`config.mk`:
```
export PLATFORM = ihp-sg13g2
export DESIGN_NAME = semi_auto_nav_flat
export DESIGN_NICKNAME = d
export VERILOG_FILES = /design/src/rtl/semi_auto_nav_if.sv /design/src/rtl/semi_auto_nav.sv /design/src/flat_wrapper.sv
export SDC_FILE = /design/constraint.sdc
export NUM_CORES = 1
export LEC_CHECK = 0
export BUFFER_PORTS_ARGS = -buffer_cell sg13g2_buf_2
export CORE_ASPECT_RATIO = 0.8
export CORE_MARGIN = 20
export CORE_UTILIZATION = 42
export CTS_CLUSTER_SIZE = 4
export DETAILED_ROUTE_END_ITERATION = 6
export PLACE_DENSITY_LB_ADDON = 0.05
export SLEW_MARGIN = 20
export SYNTH_ARGS = -nofsm -noshare
export SYNTH_HDL_FRONTEND = slang
export SYNTH_SLANG_ARGS = --single-unit
export TNS_END_PERCENT = 1
```
`constraint.sdc`:
```
create_clock -name sys_clk -period 2.3 [get_ports sys_clk]
set_input_delay 0.345 -clock sys_clk [delete_from_list [all_inputs] [get_ports sys_clk]]
set_output_delay 0.345 -clock sys_clk [all_outputs]
set_load 0.01 [all_outputs]
```
`src/rtl/semi_auto_nav_if.sv`:
```
// Bundle of the semi-auto navigator's command, detector and drive signals.
// The master side sources mode/detectors/commands; the slave side is the navigator.
interface semi_auto_nav_if;
  logic       enable;
  logic [3:0] detectors;    // {front, back, left, right}, 1 = obstacle
  logic       cmd_forward;
  logic       cmd_left;
  logic       cmd_right;

  logic       move_forward;
  logic       move_backward;
  logic       turn_left;
  logic       turn_right;
  logic [2:0] nav_state;
  logic       fork_seen;
  logic [7:0] fork_count;

  modport master (
    output enable, detectors, cmd_forward, cmd_left, cmd_right,
    input  move_forward, move_backward, turn_left, turn_right,
           nav_state, fork_seen, fork_count
  );

  modport slave (
    input  enable, detectors, cmd_forward, cmd_left, cmd_right,
    output move_forward, move_backward, turn_left, turn_right,
           nav_state, fork_seen, fork_count
  );
endinterface

```
`src/rtl/semi_auto_nav.sv`:
```
// Semi-automatic corridor navigator: drives forward, stops at stable forks, turns on command.
// Define AUTO_NAV_EN to let the detector snapshot at a fork pick the route (incl. U-turn).
module semi_auto_nav #(
  parameter int TURN_CYCLES   = 50000000,
  parameter int SETTLE_CYCLES = 25000000,
  parameter int FORK_STABLE   = 100000
) (
  input logic            sys_clk,
  input logic            rst,
  semi_auto_nav_if.slave nav
);

  localparam int TIMER_MAX = (2 * TURN_CYCLES > SETTLE_CYCLES) ? 2 * TURN_CYCLES : SETTLE_CYCLES;
  localparam int TW        = $clog2(TIMER_MAX + 1);
  localparam int SW        = $clog2(FORK_STABLE + 1);

  localparam logic [TW-1:0] TURN_LEN   = TW'(TURN_CYCLES);
  localparam logic [TW-1:0] UTURN_LEN  = TW'(2 * TURN_CYCLES);
  localparam logic [TW-1:0] SETTLE_LEN = TW'(SETTLE_CYCLES);
  localparam logic [SW-1:0] STABLE_LEN = SW'(FORK_STABLE);

  typedef enum logic [2:0] {
    S_IDLE   = 3'd0,
    S_MOVE   = 3'd1,
    S_WAIT   = 3'd2,
    S_TURN   = 3'd3,
    S_SETTLE = 3'd4
  } nav_state_e;

  typedef enum logic {
    DIR_LEFT  = 1'b0,
    DIR_RIGHT = 1'b1
  } turn_dir_e;

  nav_state_e    state_q, state_d;
  logic [TW-1:0] timer_q, timer_d;
  logic [SW-1:0] stable_q, stable_d;
  turn_dir_e     dir_q, dir_d;
  logic          uturn_q, uturn_d;
  logic          fork_seen_q, fork_seen_d;
  logic [7:0]    fork_count_q, fork_count_d;

`ifdef AUTO_NAV_EN
  logic [2:0]    snap_q, snap_d;          // {front_open, left_open, right_open} at WAIT entry
  logic          snap_valid_q, snap_valid_d;
`endif

  logic          front_open, left_open, right_open;
  logic          fork_cond;
  logic          auto_taken;
  logic [TW-1:0] timer_inc;
  logic [TW-1:0] turn_len;
  logic [SW-1:0] stable_inc;
  logic          back_unused;

  assign front_open  = ~nav.detectors[3];
  assign left_open   = ~nav.detectors[1];
  assign right_open  = ~nav.detectors[0];
  assign back_unused = nav.detectors[2];
  assign fork_cond   = left_open | right_open | ~front_open;

  assign timer_inc  = timer_q + TW'(1);
  assign stable_inc = stable_q + SW'(1);
  assign turn_len   = uturn_q ? UTURN_LEN : TURN_LEN;

  always_comb begin
    // NOTE: every *_d gets a default first, so no branch can leave one unassigned and infer a latch.
    state_d      = state_q;
    timer_d      = timer_q;
    stable_d     = stable_q;
    dir_d        = dir_q;
    uturn_d      = uturn_q;
    fork_seen_d  = 1'b0;
    fork_count_d = fork_count_q;
    auto_taken   = 1'b0;
`ifdef AUTO_NAV_EN
    snap_d       = snap_q;
    snap_valid_d = snap_valid_q;
`endif

    if (!nav.enable) begin
      // Leaving semi-auto mode abandons any manoeuvre in progress.
      state_d  = S_IDLE;
      timer_d  = '0;
      stable_d = '0;
      dir_d    = DIR_LEFT;
      uturn_d  = 1'b0;
`ifdef AUTO_NAV_EN
      snap_valid_d = 1'b0;
`endif
    end else begin
      unique case (state_q)
        S_IDLE: begin
          state_d  = S_MOVE;
          timer_d  = '0;
          stable_d = '0;
        end

        S_MOVE: begin
          if (!fork_cond) begin
            stable_d = '0;
          end else if (stable_inc == STABLE_LEN) begin
            state_d     = S_WAIT;
            stable_d    = '0;
            fork_seen_d = 1'b1;
            if (fork_count_q != 8'hFF) fork_count_d = fork_count_q + 8'd1;
`ifdef AUTO_NAV_EN
            snap_d       = {front_open, left_open, right_open};
            snap_valid_d = 1'b1;
`endif
          end else begin
            stable_d = stable_inc;
          end
        end

        S_WAIT: begin
`ifdef AUTO_NAV_EN
          if (snap_valid_q) begin
            snap_valid_d = 1'b0;
            auto_taken   = 1'b1;
            unique case (snap_q)
              3'b100: begin
                state_d = S_SETTLE;
                timer_d = '0;
              end
              3'b010: begin
                state_d = S_TURN;
                timer_d = '0;
                dir_d   = DIR_LEFT;
                uturn_d = 1'b0;
              end
              3'b001: begin
                state_d = S_TURN;
                timer_d = '0;
                dir_d   = DIR_RIGHT;
                uturn_d = 1'b0;
              end
              3'b000: begin
                state_d = S_TURN;
                timer_d = '0;
                dir_d   = DIR_LEFT;
                uturn_d = 1'b1;
              end
              default: auto_taken = 1'b0;  // several ways open: the user decides
            endcase
          end
`endif
          if (!auto_taken) begin
            if (nav.cmd_forward) begin
              state_d = S_SETTLE;
              timer_d = '0;
            end else if (nav.cmd_left) begin
              state_d = S_TURN;
              timer_d = '0;
              dir_d   = DIR_LEFT;
              uturn_d = 1'b0;
            end else if (nav.cmd_right) begin
              state_d = S_TURN;
              timer_d = '0;
              dir_d   = DIR_RIGHT;
              uturn_d = 1'b0;
            end
          end
        end

        S_TURN: begin
          if (timer_inc == turn_len) begin
            state_d = S_SETTLE;
            timer_d = '0;
            uturn_d = 1'b0;
          end else begin
            timer_d = timer_inc;
          end
        end

        S_SETTLE: begin
          if (timer_inc == SETTLE_LEN) begin
            state_d  = S_MOVE;
            timer_d  = '0;
            stable_d = '0;
          end else begin
            timer_d = timer_inc;
          end
        end

        default: state_d = S_IDLE;
      endcase
    end
  end

  always_ff @(posedge sys_clk) begin
    // NOTE: clocked state uses non-blocking assignments so every flop samples pre-edge values.
    if (!rst) begin
      state_q      <= S_IDLE;
      timer_q      <= '0;
      stable_q     <= '0;
      dir_q        <= DIR_LEFT;
      uturn_q      <= 1'b0;
      fork_seen_q  <= 1'b0;
      fork_count_q <= '0;
`ifdef AUTO_NAV_EN
      snap_q       <= '0;
      snap_valid_q <= 1'b0;
`endif
    end else begin
      state_q      <= state_d;
      timer_q      <= timer_d;
      stable_q     <= stable_d;
      dir_q        <= dir_d;
      uturn_q      <= uturn_d;
      fork_seen_q  <= fork_seen_d;
      fork_count_q <= fork_count_d;
`ifdef AUTO_NAV_EN
      snap_q       <= snap_d;
      snap_valid_q <= snap_valid_d;
`endif
    end
  end

  // Drive outputs depend on registered state only, so they never glitch with detector noise.
  assign nav.move_forward  = (state_q == S_MOVE) || (state_q == S_SETTLE);
  assign nav.move_backward = 1'b0;
  assign nav.turn_left     = (state_q == S_TURN) && (dir_q == DIR_LEFT);
  assign nav.turn_right    = (state_q == S_TURN) && (dir_q == DIR_RIGHT);
  assign nav.nav_state     = state_q;
  assign nav.fork_seen     = fork_seen_q;
  assign nav.fork_count    = fork_count_q;

endmodule

```
`src/flat_wrapper.sv`:
```
// flat-port wrapper written by rule: the top's interface ports become plain ports
module semi_auto_nav_flat 
#(
  parameter int TURN_CYCLES   = 50000000,
  parameter int SETTLE_CYCLES = 25000000,
  parameter int FORK_STABLE   = 100000
)
  (sys_clk, rst, nav_enable, nav_detectors, nav_cmd_forward, nav_cmd_left, nav_cmd_right, nav_move_forward, nav_move_backward, nav_turn_left, nav_turn_right, nav_nav_state, nav_fork_seen, nav_fork_count);
  semi_auto_nav_if nav_i ();
  input logic sys_clk;
  input logic rst;
  input wire logic [$bits(nav_i.enable)-1:0] nav_enable;
  input wire logic [$bits(nav_i.detectors)-1:0] nav_detectors;
  input wire logic [$bits(nav_i.cmd_forward)-1:0] nav_cmd_forward;
  input wire logic [$bits(nav_i.cmd_left)-1:0] nav_cmd_left;
  input wire logic [$bits(nav_i.cmd_right)-1:0] nav_cmd_right;
  output wire logic [$bits(nav_i.move_forward)-1:0] nav_move_forward;
  output wire logic [$bits(nav_i.move_backward)-1:0] nav_move_backward;
  output wire logic [$bits(nav_i.turn_left)-1:0] nav_turn_left;
  output wire logic [$bits(nav_i.turn_right)-1:0] nav_turn_right;
  output wire logic [$bits(nav_i.nav_state)-1:0] nav_nav_state;
  output wire logic [$bits(nav_i.fork_seen)-1:0] nav_fork_seen;
  output wire logic [$bits(nav_i.fork_count)-1:0] nav_fork_count;
  assign nav_i.enable = nav_enable;
  assign nav_i.detectors = nav_detectors;
  assign nav_i.cmd_forward = nav_cmd_forward;
  assign nav_i.cmd_left = nav_cmd_left;
  assign nav_i.cmd_right = nav_cmd_right;
  assign nav_move_forward = nav_i.move_forward;
  assign nav_move_backward = nav_i.move_backward;
  assign nav_turn_left = nav_i.turn_left;
  assign nav_turn_right = nav_i.turn_right;
  assign nav_nav_state = nav_i.nav_state;
  assign nav_fork_seen = nav_i.fork_seen;
  assign nav_fork_count = nav_i.fork_count;
  semi_auto_nav #(.TURN_CYCLES(TURN_CYCLES), .SETTLE_CYCLES(SETTLE_CYCLES), .FORK_STABLE(FORK_STABLE)) u_core (.sys_clk(sys_clk), .rst(rst), .nav(nav_i));
endmodule
```
`ihp-sg13g2_excerpts/config.mk`:
```
# Excerpt of ihp-sg13g2/config.mk
# The design's config.mk overrides what is set with ?=.
export DONT_USE_CELLS += \
sg13g2_lgcp_1 \
sg13g2_sighold \
sg13g2_slgcp_1 \
sg13g2_dfrbp_2
export IO_PLACER_V ?= Metal2
export IO_PLACER_H ?= Metal3
export MIN_ROUTING_LAYER    ?= Metal2
export MAX_ROUTING_LAYER    ?= Metal5
```
`ihp-sg13g2_excerpts/tech.lef`:
```
# Excerpt of ihp-sg13g2/lef/sg13g2_tech.lef
LAYER Metal1
  TYPE ROUTING ;
  DIRECTION HORIZONTAL ;
  PITCH 0.42 ;
  WIDTH 0.16 ;
END Metal1
LAYER Metal2
  TYPE ROUTING ;
  DIRECTION VERTICAL ;
  PITCH 0.48 ;
  WIDTH 0.20 ;
END Metal2
LAYER Metal3
  TYPE ROUTING ;
  DIRECTION HORIZONTAL ;
  PITCH 0.42 ;
  WIDTH 0.20 ;
END Metal3
LAYER Metal4
  TYPE ROUTING ;
  DIRECTION VERTICAL ;
  PITCH 0.48 ;
  WIDTH 0.20 ;
END Metal4
LAYER Metal5
  TYPE ROUTING ;
  DIRECTION HORIZONTAL ;
  PITCH 0.42 ;
  WIDTH 0.20 ;
END Metal5
# Excerpt of ihp-sg13g2/lef/sg13g2_stdcell.lef
SITE CoreSite
  CLASS CORE ;
  SIZE 0.48 BY 3.78 ;
END CoreSite
```
`ihp-sg13g2_excerpts/setRC.tcl`:
```
# Excerpt of ihp-sg13g2/setRC.tcl
# Resistance in kohm and capacitance in pF, per um of wire. Final timing uses extracted values instead.
set_layer_rc -layer Metal2 -resistance 2.53519E-03 -capacitance 1.69121E-04
set_layer_rc -layer Metal3 -resistance 1.54329E-03 -capacitance 1.82832E-04
set_layer_rc -layer Metal4 -resistance 6.31424E-04 -capacitance 1.66454E-04
set_layer_rc -layer Metal5 -resistance 6.84051E-04 -capacitance 8.57431E-05
set_wire_rc -signal -resistance 2.07259E-03 -capacitance 1.73072E-04
set_wire_rc -clock -resistance 2.48603E-03 -capacitance 1.44812E-04
```
`ihp-sg13g2_excerpts/cells.lib`:
```
/* Parts of the Liberty data used for synthesis and timing (excerpt, values as in the source). It
   holds, for a selection of cell families, the type with the most total area after synthesis (run
   1). Some cells of the worst setup path after synthesis (run 1) are included. Delay tables are
   given for some arcs of that path. Further tables are examples, with their first few index points
   only. Everything else is left out. */
/* ihp-sg13g2/lib/sg13g2_stdcell_typ_1p20V_25C.lib */
library (sg13g2_stdcell_typ_1p20V_25C) {
  delay_model : table_lookup;
  capacitive_load_unit (1,pf);
  leakage_power_unit : "1pW";
  time_unit : "1ns";
  voltage_unit : "1V";
  nom_temperature : 25;
  nom_voltage : 1.2;
  operating_conditions (sg13g2_stdcell_typ_1p20V_25C) {
    process : 1;
    temperature : 25;
    voltage : 1.2;
  }
  lu_table_template (TIMING_DELAY_7x7ds1) {
    variable_1 : input_net_transition;
    variable_2 : total_output_net_capacitance;
  }
  power_lut_template (passive_POWER_7x1ds1) {
    variable_1 : input_transition_time;
  }
  cell (sg13g2_a21oi_1) {
    area : 9.072;
    cell_leakage_power : 114.477;
    pin (Y) {
      direction : "output";
      function : "!((A1*A2)+B1)";
    }
    pin (A1) {
      direction : "input";
      capacitance : 0.00301392;
    }
    pin (A2) {
      direction : "input";
      capacitance : 0.00304949;
    }
    pin (B1) {
      direction : "input";
      capacitance : 0.00287829;
    }
  }
  cell (sg13g2_buf_16) {
    area : 45.36;
    pin (X) {
      direction : "output";
      function : "A";
      timing () {
        related_pin : "A";
        timing_sense : positive_unate;
        timing_type : combinational;
        cell_fall (TIMING_DELAY_7x7ds1) {
          index_1 ("0.0186, 0.0966, 0.174, 0.3294, 0.6408, 1.263, 2.5074");
          index_2 ("0.001, 0.3744, 0.624, 1.0368, 1.728, 2.88, 4.8");
          values ( \
            "0.0631229, 0.12956, 0.165312, 0.223308, 0.320019, 0.480939, 0.749005", \
            "0.100157, 0.167888, 0.203552, 0.261638, 0.358405, 0.519348, 0.78702", \
            "0.124746, 0.194519, 0.230303, 0.288416, 0.385101, 0.546034, 0.813954", \
            "0.160312, 0.234926, 0.270804, 0.328902, 0.425571, 0.586231, 0.854067", \
            "0.208986, 0.292811, 0.329244, 0.386726, 0.482565, 0.643289, 0.910704", \
            "0.26891, 0.367907, 0.406347, 0.464199, 0.560185, 0.719694, 0.985989", \
            "0.346639, 0.465055, 0.50836, 0.569306, 0.66554, 0.826143, 1.0922" \
          );
        }
      }
    }
    pin (A) {
      direction : "input";
      capacitance : 0.0170499;
    }
  }
  cell (sg13g2_dfrbpq_1) {
    area : 48.9888;
    cell_leakage_power : 510.516;
    pin (Q) {
      direction : "output";
      function : "IQ";
      timing () {
        related_pin : "CLK";
        timing_sense : non_unate;
        timing_type : rising_edge;
        cell_rise (TIMING_DELAY_7x7ds1) {
          index_1 ("0.0186, 0.0966, 0.174, 0.3294, 0.6408, 1.263, 2.5074");
          index_2 ("0.001, 0.0234, 0.039, 0.0648, 0.108, 0.18, 0.3");
          values ( \
            "0.156312, 0.221556, 0.264872, 0.336742, 0.456284, 0.655461, 0.98727", \
            "0.193883, 0.259702, 0.303134, 0.374646, 0.494267, 0.693571, 1.02603", \
            "0.219552, 0.28525, 0.328671, 0.400172, 0.519756, 0.718981, 1.05283", \
            "0.258003, 0.323679, 0.367198, 0.438686, 0.558207, 0.75734, 1.0894", \
            "0.313349, 0.378983, 0.422406, 0.494019, 0.613563, 0.812697, 1.14462", \
            "0.389671, 0.455303, 0.498808, 0.570266, 0.689911, 0.889149, 1.22102", \
            "0.492522, 0.55849, 0.601935, 0.673454, 0.793027, 0.992345, 1.32417" \
          );
        }
      }
    }
    pin (CLK) {
      direction : "input";
      capacitance : 0.00276968;
      internal_power () {
        rise_power (passive_POWER_7x1ds1) {
          index_1 ("0.0186, 0.0966");
          values ( \
            "0.0110468, 0.0106605" \
          );
        }
      }
    }
    pin (D) {
      direction : "input";
      capacitance : 0.00141962;
    }
    pin (RESET_B) {
      direction : "input";
      capacitance : 0.00508666;
    }
    ff (IQ,IQN) {
      clear : "RESET_B'";
      clocked_on : "CLK";
      next_state : "D";
    }
  }
  cell (sg13g2_o21ai_1) {
    area : 9.072;
    cell_leakage_power : 126.64;
    pin (Y) {
      direction : "output";
      function : "!((A1+A2)*B1)";
    }
    pin (A1) {
      direction : "input";
      capacitance : 0.00337155;
    }
    pin (A2) {
      direction : "input";
      capacitance : 0.0033406;
    }
    pin (B1) {
      direction : "input";
      capacitance : 0.00320963;
    }
  }
}
```
Yosys cells after proc, flatten, opt, wreduce, memory -nomap -nowiden:

Cells that the tools add are included.

* shifts and indexed selects: 0
* div/mod/pow operators: 0
* bitwise gates (word level): 6
* $mul: 0
* reductions and logical operators: 16
* equality and inequality tests: 15
* mux-type cells: 27
* $add $sub $neg: 3
* order comparisons: 0

Operator list (number)
* $mux W27: 6
* $pmux W27 S4: 1
* $mux W17: 3
* $pmux W17 S3: 1
* $add A27 B1 Y27 const B: 1
* $eq A27 B25 Y1 const B: 1
* $eq A27 B27 Y1: 1
* $mux W3: 7
* $add A17 B1 Y17 const B: 1
* $eq A17 B17 Y1 const B: 1
* $pmux W3 S5: 1
* $reduce_and A5 Y1: 2
* $add A8 B1 Y8 const B: 1
* $ne A2 B1 Y1 const B: 4
* $ne A8 B8 Y1 const B: 1
* $reduce_and A4 Y1: 2
* $mux W1: 7
* $eq A3 B2 Y1 const B: 2
* $reduce_and A2 Y1: 3
* $ne A4 B4 Y1 const B: 1
* $not A1 Y1: 4
* $reduce_bool A2 Y1: 2
* $reduce_bool A4 Y1: 1
* $eq A3 B1 Y1 const B: 1
* other kinds (10): 12

* bits in read-only memories: 0
* flip-flop bits (word level): 58
* memory bits (writable): 0
* input port bits: 10
* output and inout port bits: 16
* memories: 0
* word-level logic and storage cells: 74
* bits in latches: 0

Logic depth before layout (Yosys ltp):

Gate-level depths: netlist (run 1).

* depth in word-level cells: 5
* mapped depth: 13
* mapped depth without buffers: 8

Worst setup path before layout (run 1):

OpenSTA, ideal clock, no wires.

* kind: flip-flop to flip-flop
* start: register u_core.timer_q[0]
* end: register u_core.timer_q[13]
* library setup time: 117 ps
* clock period less this slack: 1824 ps
* data arrival time: 1707 ps
* buffers on the path: 5
* path slack: 476 ps
* data required time: 2183 ps
* stages on the path, launching flop included: 14
* cell sequence: dfrbpq_1 and3_1 buf_8 and4_1 buf_8 and3_1 buf_4 mux2_1 and4_1 or4_1 buf_8 buf_16 nor4_1 a21o_1

* longest elaborated chain between the ends: 4
* elaborated cells between the ends (all ways): 6
* those cells by class: 1 x add/sub; 2 x eq/ne; 3 x mux

Ends and longest elaborated chain
* start: declaration: RTL line semi_auto_nav.sv:36 `logic [TW-1:0] timer_q, timer_d;`
* start signal: assignment: RTL line semi_auto_nav.sv:207 `timer_q <= timer_d;`
* $add A27 B1 Y27 *: RTL line semi_auto_nav.sv:62 `assign timer_inc = timer_q + TW'(1);`
* $eq A27 B25 Y1 or $eq A27 B27 Y1 (tied branches): RTL line semi_auto_nav.sv:177, semi_auto_nav.sv:167
* $mux W27 (on tied branches): RTL line semi_auto_nav.sv:177, semi_auto_nav.sv:167
* $pmux W27 S4 *: RTL line semi_auto_nav.sv:92 `unique case (state_q)`

Mark *: on every way between the ends. The rest lies on a longest branch, timed or not.
A chain may end at the register's enable or synchronous reset.

Worst setup path in the final report (run 1):

* start: register u_core.timer_q[1]
* end: register u_core.timer_q[22]

The elaborated chain is that of the path after synthesis.

Use of the excerpt's cells after synthesis (run 1):

Cells by type
* dfrbpq_1: number 57, area 2792.4 um^2
* a21oi_1: number 50, area 453.6 um^2
* o21ai_1: number 41, area 372.0 um^2
* buf_16: number 1, area 45.4 um^2
* other types (30): number 303, area 2928.4 um^2
* all cells: number 452, area 6591.6 um^2

Slew, load and delay along the worst setup path after synthesis (run 1):

OpenSTA, ideal clock, no wires.

* kind: flip-flop to flip-flop
* clock arrival at the launching flip-flop: 0.0000 ns

Arc by arc
* dfrbpq_1: arc CLK -> Q, edge in and out rise -> rise, input transition 0.0000 ns, load capacitance 0.0175 pF, cell delay 0.1953 ns, output arrival 0.1953 ns
* and3_1: arc A -> X, edge in and out rise -> rise, input transition 0.0804 ns, load capacitance 0.0087 pF, cell delay 0.1413 ns, output arrival 0.3365 ns
* buf_8: arc A -> X, edge in and out rise -> rise, input transition 0.0547 ns, load capacitance 0.0175 pF, cell delay 0.0799 ns, output arrival 0.4164 ns
* and4_1: arc A -> X, edge in and out rise -> rise, input transition 0.0240 ns, load capacitance 0.0087 pF, cell delay 0.1444 ns, output arrival 0.5608 ns
* buf_8: arc A -> X, edge in and out rise -> rise, input transition 0.0608 ns, load capacitance 0.0259 pF, cell delay 0.0862 ns, output arrival 0.6470 ns
* and3_1: arc A -> X, edge in and out rise -> rise, input transition 0.0283 ns, load capacitance 0.0039 pF, cell delay 0.1035 ns, output arrival 0.7505 ns
* buf_4: arc A -> X, edge in and out rise -> rise, input transition 0.0378 ns, load capacitance 0.0220 pF, cell delay 0.0984 ns, output arrival 0.8488 ns
* mux2_1: arc S -> X, edge in and out rise -> fall, input transition 0.0398 ns, load capacitance 0.0113 pF, cell delay 0.1781 ns, output arrival 1.0269 ns
* and4_1: arc C -> X, edge in and out fall -> fall, input transition 0.0587 ns, load capacitance 0.0082 pF, cell delay 0.1119 ns, output arrival 1.1388 ns
* or4_1: arc B -> X, edge in and out fall -> fall, input transition 0.0403 ns, load capacitance 0.0084 pF, cell delay 0.2175 ns, output arrival 1.3564 ns
* buf_8: arc A -> X, edge in and out fall -> fall, input transition 0.0594 ns, load capacitance 0.0299 pF, cell delay 0.0927 ns, output arrival 1.4491 ns
* buf_16: arc A -> X, edge in and out fall -> fall, input transition 0.0280 ns, load capacitance 0.0289 pF, cell delay 0.0726 ns, output arrival 1.5217 ns
* nor4_1: arc D -> Y, edge in and out fall -> rise, input transition 0.0217 ns, load capacitance 0.0027 pF, cell delay 0.0927 ns, output arrival 1.6143 ns
* a21o_1: arc B1 -> X, edge in and out rise -> rise, input transition 0.1138 ns, load capacitance 0.0014 pF, cell delay 0.0929 ns, output arrival 1.7072 ns

* data arrival time: 1.7072 ns
* data required time: 2.1832 ns
* path slack: 0.4760 ns

==> impl_metrics.py, run 1 <==
metrics = {
    "floorplan": {
        "die_w_um": 180,
        "rows": 28,
        "tap_cells": 0,
        "core_area_um2": 14800,
        "start_util": 0.446,
        "io_pins": 26,
        "die_h_um": 152,
        "die-area_um2": 27400,
    },
    "logic_synthesis": {
        "synthSimpleGateAreaFrac": 0.306,
        "synth_top_area_share": 0.424,
        "syn_avg_cell_area_um2": 14.6,
        "synth_xor_area_frac": 0.0308,
        "synth_area_um2": 6590,
        "synth_cells": 452,
        "synth_compound_area_frac": 0.150,
        "yosysWarnings": 1,
        "synth-seq-area-share": 0.424,
        "yosys.area.top_type": "dfrbpq_1",
        "synth_comb_area_leader": "simple AND/OR/NAND/NOR gates",
        "synth_area_leaders": "dfrbpq_1 42%, a21oi_1 6.9%, o21ai_1 5.6%",
        "synth_mux_area_frac": 0.0165,
        "ys_ff_latch": 57,
        "ys_types": 34,
    },
    "finish": {
        "fin_util": 0.529,
        "layout.nets": 553,
        "areaGrowthSynthToFinish_pct": 18.6,
        "design_area_um2": 7810,
        "drive_gt1_frac": 0.0803,
        "instances_no_fill": 548,
        "diodes": 0,
    },
    "detailed_routing": {
        "drt_iter0_markers": 164,
        "wl_per_cell_um": 22.3,
        "wl_metal4_um": 302,
        "vias_per_cell": 5.96,
        "drc": 0,
        "vias": 3266,
        "wl_metal3_um": 6140,
        "ant_nets": 0,
        "drtPass1Iterations": 4,
        "wl_metal2_um": 5750,
        "drt_wl_total_um": 12200,
    },
    "worst_setup_path": {
        "cp_max_fo": 8,
        "cp-end-kind": "flop",
        "reg2reg_from": "u_core.timer_q[1]$_SDFFE_PN0P_",
        "crit_type": "reg -> reg",
        "cp.arrival_ps": 2310,
        "critPathLaunchType": "flop",
        "worstSetupStartpoint": "u_core.timer_q[1]$_SDFFE_PN0P_",
        "required_ps": 2470,
    },
    "timing": {
        "fmax_mhz": 468,
        "drv_slew": 0,
        "slew_headroom": 0.858,
        "min_period_ps": 2140,
        "tightest_slew_ps": 357,
        "clock_skew_ps": 6.12,
        "setup_ws_ps": 164,
        "fin_crit_sh": 0.929,
        "rsz0062_at_grt": "no",
        "fanout_violations": 1,
        "hold_viol": 0,
        "setup_violations": 0,
        "finalSetupTns_ps": 0,
    },
    "run": {
        "maxCapViolations": 0,
    },
    "global_routing": {
        "gr-total-overflow": 0,
        "grt_max_degree": 17,
        "grt_pass1_vias": 3358,
        "grt_usage": 0.0630,
        "antenna_found_initial": 0,
        "grt_pass1_wl_um": 20300,
    },
    "placement": {
        "globalplace.congestion": 0.497,
        "dpl-instance-area_um2": 7030,
        "place_ws_ps": 190,
        "hpwl_um": 9320,
        "port_buffers": 23,
        "place_inst": 524,
    },
    "clock_network": {
        "cts_hold_buf": 0,
        "cts_buffer_depth": 2,
        "cts_root_buffer": "buf_8",
        "cts-buffers-inserted": 17,
        "clk_pin_slew_ps": 30,
        "tritoncts": "done",
        "clock-sinks": 57,
        "ctsResizeCount": 0,
        "cts_setup_buffers": 0,
        "htreeDepth": 4,
        "clk_latency_ps": 290,
    },
    "min_path": {
        "hold_path_class": "in -> reg",
        "hold_start": "nav_cmd_right",
    },
    "outcome": {
        "violations": "fanout limit",
        "outcome": "finished with violations",
    },
    "power_and_ir_drop": {
        "p_per_area_nw_per_um2": 369,
        "leakage_nw": 471,
        "ir_drop_v": 0.00850,
    },
}
[through the flow]
step                power [W]  hold WS, ps
global placement      0.00144          290
CTS                   0.00290          246
detailed placement    0.00144          292
floorplan             0.00142          271
global route          0.00296          247
finish                0.00288          256
[sequential cells by signal, summed over array words and instances, names as in the netlist]
register	count
u_core.timer_q	27
u_core.dir_q	1
u_core.stable_q	17
u_core.nav.fork_count	8
u_core.nav.nav_state	3
u_core.nav.fork_seen	1
[cell usage in the layout (no fill, tap or decap), types with 23 or more instances in the layout]
master / n
nor2_1: 50
dfrbpq_1: 57
nand3_1: 23
nand2_1: 26
and2_1: 25
inv_1: 32
buf_2: 23
o21ai_1: 41
tiehi: 57
a21oi_1: 50
[cell type report]
cell class,count,area [µm²]
sequential,57,2790
fill,863,6970
multi-input combinational,340,3320
inverter,25,136
timing repair buffer,44,361
clock inverter,7,38.1
clock buffer,17,749
tie,58,421
[Yosys cell counts]
| library cell | number |
|---|---|
| xor2_1 | 5 |
| or3_1 | 1 |
| dfrbpq_1 | 57 |
| tiehi | 1 |
| nor4_1 | 5 |
| buf_8 | 3 |
| buf_1 | 16 |
| nand2b_1 | 7 |
| a21oi_1 | 50 |
| a221oi_1 | 1 |
| buf_4 | 5 |
| xnor2_1 | 9 |
| buf_2 | 3 |
| mux2_1 | 6 |
| nand3b_1 | 10 |
| nand3_1 | 23 |
| nor2_1 | 50 |
| a22oi_1 | 2 |
| buf_16 | 1 |
| a21o_1 | 10 |
| nor4_2 | 1 |
| tielo | 1 |
| or2_1 | 2 |
| nor2b_1 | 11 |
| nor3_1 | 17 |
| nor3_2 | 3 |
| o21ai_1 | 41 |
| and3_1 | 10 |
| inv_1 | 25 |
| and2_1 | 25 |
| and4_1 | 4 |
| nand4_1 | 17 |
| nand2_1 | 26 |
| or4_1 | 4 |
[layer usage]
metal   part of all wire  track usage
Metal4             0.025     0.000655
Metal5            0.0022            0
Metal2              0.47        0.142
Metal3              0.50        0.112
[critical path, cell delays in order (launching register included)]
cell and delay [ps]:
dfrbpq_1 220, and3_1 220, and4_1 260, and3_1 240, mux2_1 240, and4_1 130, or4_1 310, buf_1 170
o21ai_1 120, mux2_1 110
[kinds of logic after synthesis]
family                    Yosys count
buffers and inverters              53
and+or+nand+nor                   216
DFF                                57
xor gates and xnor gates           14
muxes                               6
AOI/OAI and AO/OA                 104
other                               2
[path summary, 6_finish.rpt]
check	to	slack, ps	depth (start not counted)
worst min-delay path	u_core.dir_q$_SDFFE_PN0P_	260	3
worst max-delay path	u_core.timer_q[22]$_SDFFE_PN0P_	160	9
worst max register to register	u_core.timer_q[22]$_SDFFE_PN0P_	160	9
worst min register to register	u_core.nav.fork_count[7]$_SDFFE_PN0P_	300	2
[power breakdown]
| group | internal, W | switching, W | total, W |
|---|---|---|---|
| combinational | 0.0000240 | 0.0000613 | 0.0000854 |
| sequential | 0.00135 | 0.00000138 | 0.00135 |
| clock | 0.00105 | 0.000403 | 0.00145 |
Note: power is estimated with default switching activity, not from simulation.
==> run 2, diff against run 1 <==
--- a/config.mk
+++ b/config.mk
@@ -9,8 +9,10 @@
 export CORE_ASPECT_RATIO = 0.8
 export CORE_MARGIN = 20
 export CORE_UTILIZATION = 42
+export CTS_BUF_LIST = sg13g2_buf_8 sg13g2_buf_16
 export CTS_CLUSTER_SIZE = 4
 export DETAILED_ROUTE_END_ITERATION = 6
+export GPL_TIMING_DRIVEN = 0
 export PLACE_DENSITY_LB_ADDON = 0.05
 export SLEW_MARGIN = 20
 export SYNTH_ARGS = -nofsm -noshare
==> run 2 against run 1 <==
The flow still finishes with violations (fanout limit). Cell count up 4.0%. Power about the same. Worst hold slack worse by 18 ps. Wire length up 4.0%. Largest power group unchanged.
==> impl_metrics.py, run 2 (synthesized netlist as in run 1, its figures left out) <==
metrics = {
    "detailed_routing": {
        "wl_metal4_um": 288,
        "drtPass1Iterations": 4,
        "drc": 0,
        "drt_wl_total_um": 12700,
        "ant_nets": 0,
        "vias": 3326,
        "vias_per_cell": 5.84,
        "wl_per_cell_um": 22.3,
        "wl_metal3_um": 6230,
        "wl_metal2_um": 6170,
        "drt_iter0_markers": 144,
    },
    "placement": {
        "port_buffers": 22,
        "globalplace.congestion": 0.497,
        "hpwl_um": 9800,
        "place_inst": 544,
    },
    "worst_setup_path": {
        "crit_type": "reg -> reg",
        "critical_path.cell_chain": "and3_1 > buf_8 > and4_1 > buf_8 > buf_4 > and3_1 > buf_4 > mux2_1 > and4_1 > or4_1 > buf_8 > buf_16 > buf_4 > o21ai_1 > a21o_1",
        "cp-end-kind": "flop",
        "crit_buf_inv": 7,
        "critPathLaunchType": "flop",
        "required_ps": 2470,
        "critical-path-max-stage-delay_ps": 240,
        "cp_max_fo": 8,
        "critPathTopFamily": "simple AND/OR/NAND/NOR gates",
        "cp.arrival_ps": 2330,
        "crit_slowest_cell": "or4_1",
    },
    "run": {
        "maxCapViolations": 0,
    },
    "min_path": {
        "hold_path_class": "in -> reg",
    },
    "power_and_ir_drop": {
        "p_clk_frac": 0.499,
        "pwr-share-seq": 0.468,
        "p_int_w": 0.00242,
        "ir_drop_v": 0.00519,
        "leakage_nw": 449,
        "swShare": 0.159,
        "p_switching_w": 0.000458,
        "combPwrFrac": 0.033,
        "p_per_area_nw_per_um2": 354,
    },
    "finish": {
        "drive_gt1_frac": 0.111,
        "mostFrequentLayoutCell": "tiehi",
        "regMostFlops": "u_core.timer_q",
        "largest_reg_flops": 27,
        "areaGrowthSynthToFinish_pct": 23.4,
        "layout.nets": 575,
        "diodes": 0,
        "instances_no_fill": 570,
        "final_cell_mix": "57 x tiehi, 54 x dfrbpq_1, 50 x nor2_1, 50 x a21oi_1, 41 x o21ai_1",
    },
    "timing": {
        "hold_viol": 0,
        "hold_ws_ps": 238,
        "tightest_slew_ps": 322,
        "drv_slew": 0,
        "rsz0062_at_grt": "no",
        "clock_skew_ps": 5.39,
        "min_period_ps": 2160,
        "fanout_violations": 1,
        "finalSetupTns_ps": 0,
        "fmax_mhz": 464,
        "fin_crit_sh": 0.937,
        "slew_headroom": 0.872,
        "setup_violations": 0,
    },
    "clock_network": {
        "htreeDepth": 4,
        "clock-sinks": 57,
        "tritoncts": "done",
        "cts_buffer_depth": 2,
        "cts-buffers-inserted": 17,
        "cts_root_buffer": "buf_8",
        "clk_pin_slew_ps": 30,
        "clk_latency_ps": 290,
    },
    "floorplan": {
        "core_area_um2": 14800,
        "die_h_um": 152,
        "tap_cells": 0,
        "die-area_um2": 27400,
        "start_util": 0.446,
        "rows": 28,
        "die_w_um": 180,
        "io_pins": 26,
    },
    "global_routing": {
        "grt_pass1_wl_um": 20700,
        "gr-total-overflow": 0,
        "grt_max_degree": 17,
        "grt_pass1_vias": 3356,
        "antenna_found_initial": 0,
        "grt_usage": 0.0649,
    },
    "outcome": {
        "outcome": "finished with violations",
        "violations": "fanout limit",
    },
}
run 2: final timing paths:
kind	slack (ps)	cells past startpoint	to	startpoint
hold reg to reg	300	2	u_core.dir_q$_SDFFE_PN0P_	u_core.dir_q$_SDFFE_PN0P_
hold / removal	240	2	u_core.nav.fork_count[1]$_SDFFE_PN0P_	rst
setup reg to reg	140	15	u_core.timer_q[14]$_SDFFE_PN0P_	u_core.timer_q[2]$_SDFFE_PN0P_
setup / recovery	140	15	u_core.timer_q[14]$_SDFFE_PN0P_	u_core.timer_q[2]$_SDFFE_PN0P_
run 2: area by class of cell:
class,count,area (µm²)
plain buffers,28,332
clock buffers,17,749
clock inverters,7,38.1
fillers,873,6650
inverters,25,136
multi-input cells,340,3330
flip-flops and latches,57,2800
tie cells,58,421
repair buffers,38,330
run 2: metrics by stage:
stage,setup slack (ps),instance area [µm²],total power (W),util
floorplan,476,7000,0.00142,-
global placement,309,7200,0.00145,0.487
detailed placement,-39.2,7300,0.00145,0.494
CTS,44.1,8090,0.00291,0.547
global route,3.15,8130,0.00297,0.550
finish,145,8130,0.00288,0.550
run 2: what timing repair did:
item / in CTS / in global routing
hold buffers: 0 / 0
resized for setup: 3 / 7
pin swaps: 0 / 2
endpoints found under the setup margin: 7 / 11
setup buffers: 0 / 2
run 2: layer usage:
layer,GRT usage,part of all wire
Metal4,0.000164,0.023
Metal5,0,0.0010
Metal2,0.149,0.49
Metal3,0.114,0.49
run 2: power groups by stage:
stage                     Combinational (W)  Clock (W)  Sequential [W]
after floorplan                   0.0000611          0         0.00136
after CTS                         0.0000942    0.00146         0.00135
after global routing               0.000108    0.00151         0.00135
after global placement            0.0000870          0         0.00136
final                             0.0000946    0.00144         0.00135
after detailed placement          0.0000935          0         0.00136
==> run 3, diff against run 2 <==
--- a/config.mk
+++ b/config.mk
@@ -5,6 +5,7 @@
 export SDC_FILE = /design/constraint.sdc
 export NUM_CORES = 1
 export LEC_CHECK = 0
+export ABC_AREA = 1
 export BUFFER_PORTS_ARGS = -buffer_cell sg13g2_buf_2
 export CORE_ASPECT_RATIO = 0.8
 export CORE_MARGIN = 20
==> run 3 against run 2 <==
The flow finishes with violations (fanout limit, setup timing). Critical path depth is 9 higher. Via count increased by 11%. Cell count rose by 22%. Largest cell class unchanged.
==> impl_metrics.py, run 3 <==
metrics = {
    "detailed_routing": {
        "drc": 0,
        "wl_metal2_um": 7350,
        "vias": 3686,
        "drtPass1Iterations": 4,
        "drt_iter0_markers": 247,
        "wl_metal3_um": 6220,
        "ant_nets": 0,
        "drt_wl_total_um": 14100,
        "wl_per_cell_um": 20.2,
        "vias_per_cell": 5.28,
        "wl_metal4_um": 502,
    },
    "floorplan": {
        "start_util": 0.447,
        "core_area_um2": 13800,
        "rows": 27,
        "tap_cells": 0,
        "io_pins": 26,
        "die_w_um": 175,
        "die_h_um": 148,
        "die-area_um2": 26000,
    },
    "logic_synthesis": {
        "yosys.cell_count.top_type": "nand2_1",
        "synth_area_um2": 6150,
        "ys_types": 28,
        "yosys.area.top_type": "dfrbpq_1",
        "synth_ff_type": "dfrbpq_1",
        "yosysWarnings": 1,
        "synth_area_leaders": "dfrbpq_1 45%, nand2_1 9.0%, nor2_1 5.8%",
        "synth_top_area_share": 0.454,
        "synth-seq-area-share": 0.454,
        "synth_common_cells": "76 x nand2_1, 57 x dfrbpq_1, 54 x inv_1",
        "syn_avg_cell_area_um2": 13.9,
        "synth_cells": 444,
        "ys_ff_latch": 57,
    },
    "worst_setup_path": {
        "critical_path.cell_chain": "nand2_2 > nor2b_2 > nand2_2 > nor2_2 > nand3_1 > nor2_2 > buf_1 > nand2_2 > nor3_2 > nand4_1 > buf_2 > nor2_2 > nor2_1 > nand2b_1 > inv_2 > nand4_1 > nor2b_2 > nand2_2 > nor2b_2 > nand2_2 > nor2_2 > buf_1 > a21oi_1 > nor3_2",
        "cp.arrival_ps": 2720,
        "crit_slowest_cell": "dfrbpq_2",
        "cp-end-kind": "flop",
        "crit_type": "reg -> reg",
        "cp_max_fo": 4,
        "crit_top_cell": "nand2_2",
        "reg2reg_from": "u_core.stable_q[0]$_SDFFE_PN0P_",
        "required_ps": 2470,
        "rr_endpoint": "u_core.nav.fork_count[6]$_SDFFE_PN0P_",
        "critPathLaunchType": "flop",
        "critical-path-max-stage-delay_ps": 200,
        "r2r_cells": 24,
        "regToRegSetupSlack_ps": -260,
    },
    "timing": {
        "hold_ws_ps": 245,
        "slew_headroom": 0.854,
        "clock_skew_ps": 6.31,
        "fmax_mhz": 391,
        "min_period_ps": 2560,
        "setup_violations": 44,
        "hold_viol": 0,
        "setup_ws_ps": -258,
        "fin_crit_sh": 1.11,
        "drv_slew": 0,
        "fanout_violations": 1,
        "tightest_slew_ps": 367,
        "rsz0062_at_grt": "yes",
    },
    "power_and_ir_drop": {
        "leakage_nw": 352,
        "p_per_area_nw_per_um2": 335,
        "ir_drop_v": 0.00555,
        "power_w": 0.00301,
    },
    "finish": {
        "fin_util": 0.652,
        "diodes": 0,
        "regMostFlops": "u_core.timer_q",
        "drive_gt1_frac": 0.216,
        "final_cell_mix": "137 x buf_1, 58 x nand2_1, 57 x inv_1, 57 x tiehi, 49 x dfrbpq_1",
        "seqCellArea_um2": 2810,
        "fillers": 712,
        "mostFrequentLayoutCell": "buf_1",
        "largest_reg_flops": 27,
        "multi_input_area_um2": 3160,
        "layout.nets": 703,
        "areaGrowthSynthToFinish_pct": 45.9,
    },
    "clock_network": {
        "clk_pin_slew_ps": 30,
        "cts_hold_buf": 0,
        "cts_buffer_depth": 2,
        "tritoncts": "done",
        "clk_latency_ps": 290,
        "cts_root_buffer": "buf_8",
        "cts-buffers-inserted": 17,
        "clock-sinks": 57,
        "htreeDepth": 4,
    },
    "global_routing": {
        "grt_pass1_wl_um": 21900,
        "grt_usage": 0.0740,
        "grt_max_degree": 17,
        "antenna_found_initial": 0,
        "grt_pass1_vias": 3702,
        "gr-total-overflow": 0,
    },
    "placement": {
        "globalplace.congestion": 0.490,
        "hpwl_um": 8620,
        "port_buffers": 23,
    },
    "outcome": {
        "violations": "fanout limit, setup timing",
        "outcome": "finished with violations",
    },
    "min_path": {
        "hold_start": "rst",
        "whs_path_depth": 3,
        "hold_end": "u_core.nav.fork_count[0]$_SDFFE_PN0P_",
        "hold_path_class": "in -> reg",
    },
    "run": {
        "maxCapViolations": 0,
    },
}
[run 3: cell types whose count changed after synthesis, moves of 17 or more]
cell,previous run,this run
nand2_2,0,17
nand2_1,26,76
inv_1,25,54
o21ai_1,41,12
and2_1,25,2
a21oi_1,50,33
[run 3: how the worst max path moves through the flow]
| stage | cells after the start | to | slack [ps] | start |
|---|---|---|---|---|
| CTS | 20 | u_core.stable_q[16]$_SDFFE_PN0P_ | -160 | u_core.timer_q[2]$_SDFFE_PN0P_ |
| detailed placement | 18 | u_core.stable_q[14]$_SDFFE_PN0P_ | -760 | u_core.timer_q[1]$_SDFFE_PN0P_ |
| finish | 24 | u_core.nav.fork_count[6]$_SDFFE_PN0P_ | -260 | u_core.stable_q[0]$_SDFFE_PN0P_ |
| global placement | 17 | u_core.timer_q[7]$_SDFFE_PN0P_ | -500 | u_core.timer_q[1]$_SDFFE_PN0P_ |
| global route | 24 | u_core.nav.fork_count[6]$_SDFFE_PN0P_ | -460 | u_core.stable_q[0]$_SDFFE_PN0P_ |
| floorplan | 18 | u_core.stable_q[8]$_SDFFE_PN0P_ | -1 | u_core.timer_q[1]$_SDFFE_PN0P_ |
[run 3: layout make-up]
cell class | count | area share
multi-input cells | 323 | 0.352
flip-flops and latches | 57 | 0.313
repair buffers | 174 | 0.158
clock buffers | 17 | 0.0835
tie cells | 58 | 0.0469
inverters | 54 | 0.0344
plain buffers | 8 | 0.00829
clock inverters | 7 | 0.00425
[run 3: worst max-delay path, delay by kind of cell, from the launching register on]
family                 cells  cell delay, ps
DFF                        1             200
buffers and inverters      4             370
and+or+nand+nor           19            1760
AOI/OAI and AO/OA          1              80
[run 3: power breakdown]
part,internal [W],switching (W)
Clock,0.00105,0.000392
Combinational,0.0000807,0.000130
Sequential,0.00135,0.00000402
[run 3: kinds of logic after synthesis]
logic type	after synthesis	synth area share
flip-flops	57	0.454
AO/OA/AOI/OAI	60	0.0991
buffers and inverters	62	0.0599
other	2	0.00236
XOR/XNOR	12	0.0283
AND/OR/NAND/NOR	251	0.357
[run 3: per-layer routing]
metal,track usage,share of wire
Metal2,0.183,0.52
Metal3,0.120,0.44
Metal5,0,0
Metal4,0.000706,0.036
[run 3: per-stage QoR]
step	cells	cell area [µm²]	setup TNS, ps	worst slack [ps]
floorplan	500	6560	-1.61	-1.36
global placement	523	6770	-17830	-500
detailed placement	532	6830	-21850	-760
CTS	684	8760	-4190	-159
global route	698	8970	-15740	-459
finish	698	8970	-6850	-258
[run 3: repair_timing]
item,4_1_cts,5_1_grt
endpoints found under the setup margin,45,46
setup buffers,133,27
pin swaps,33,31
gates resized for setup,42,31
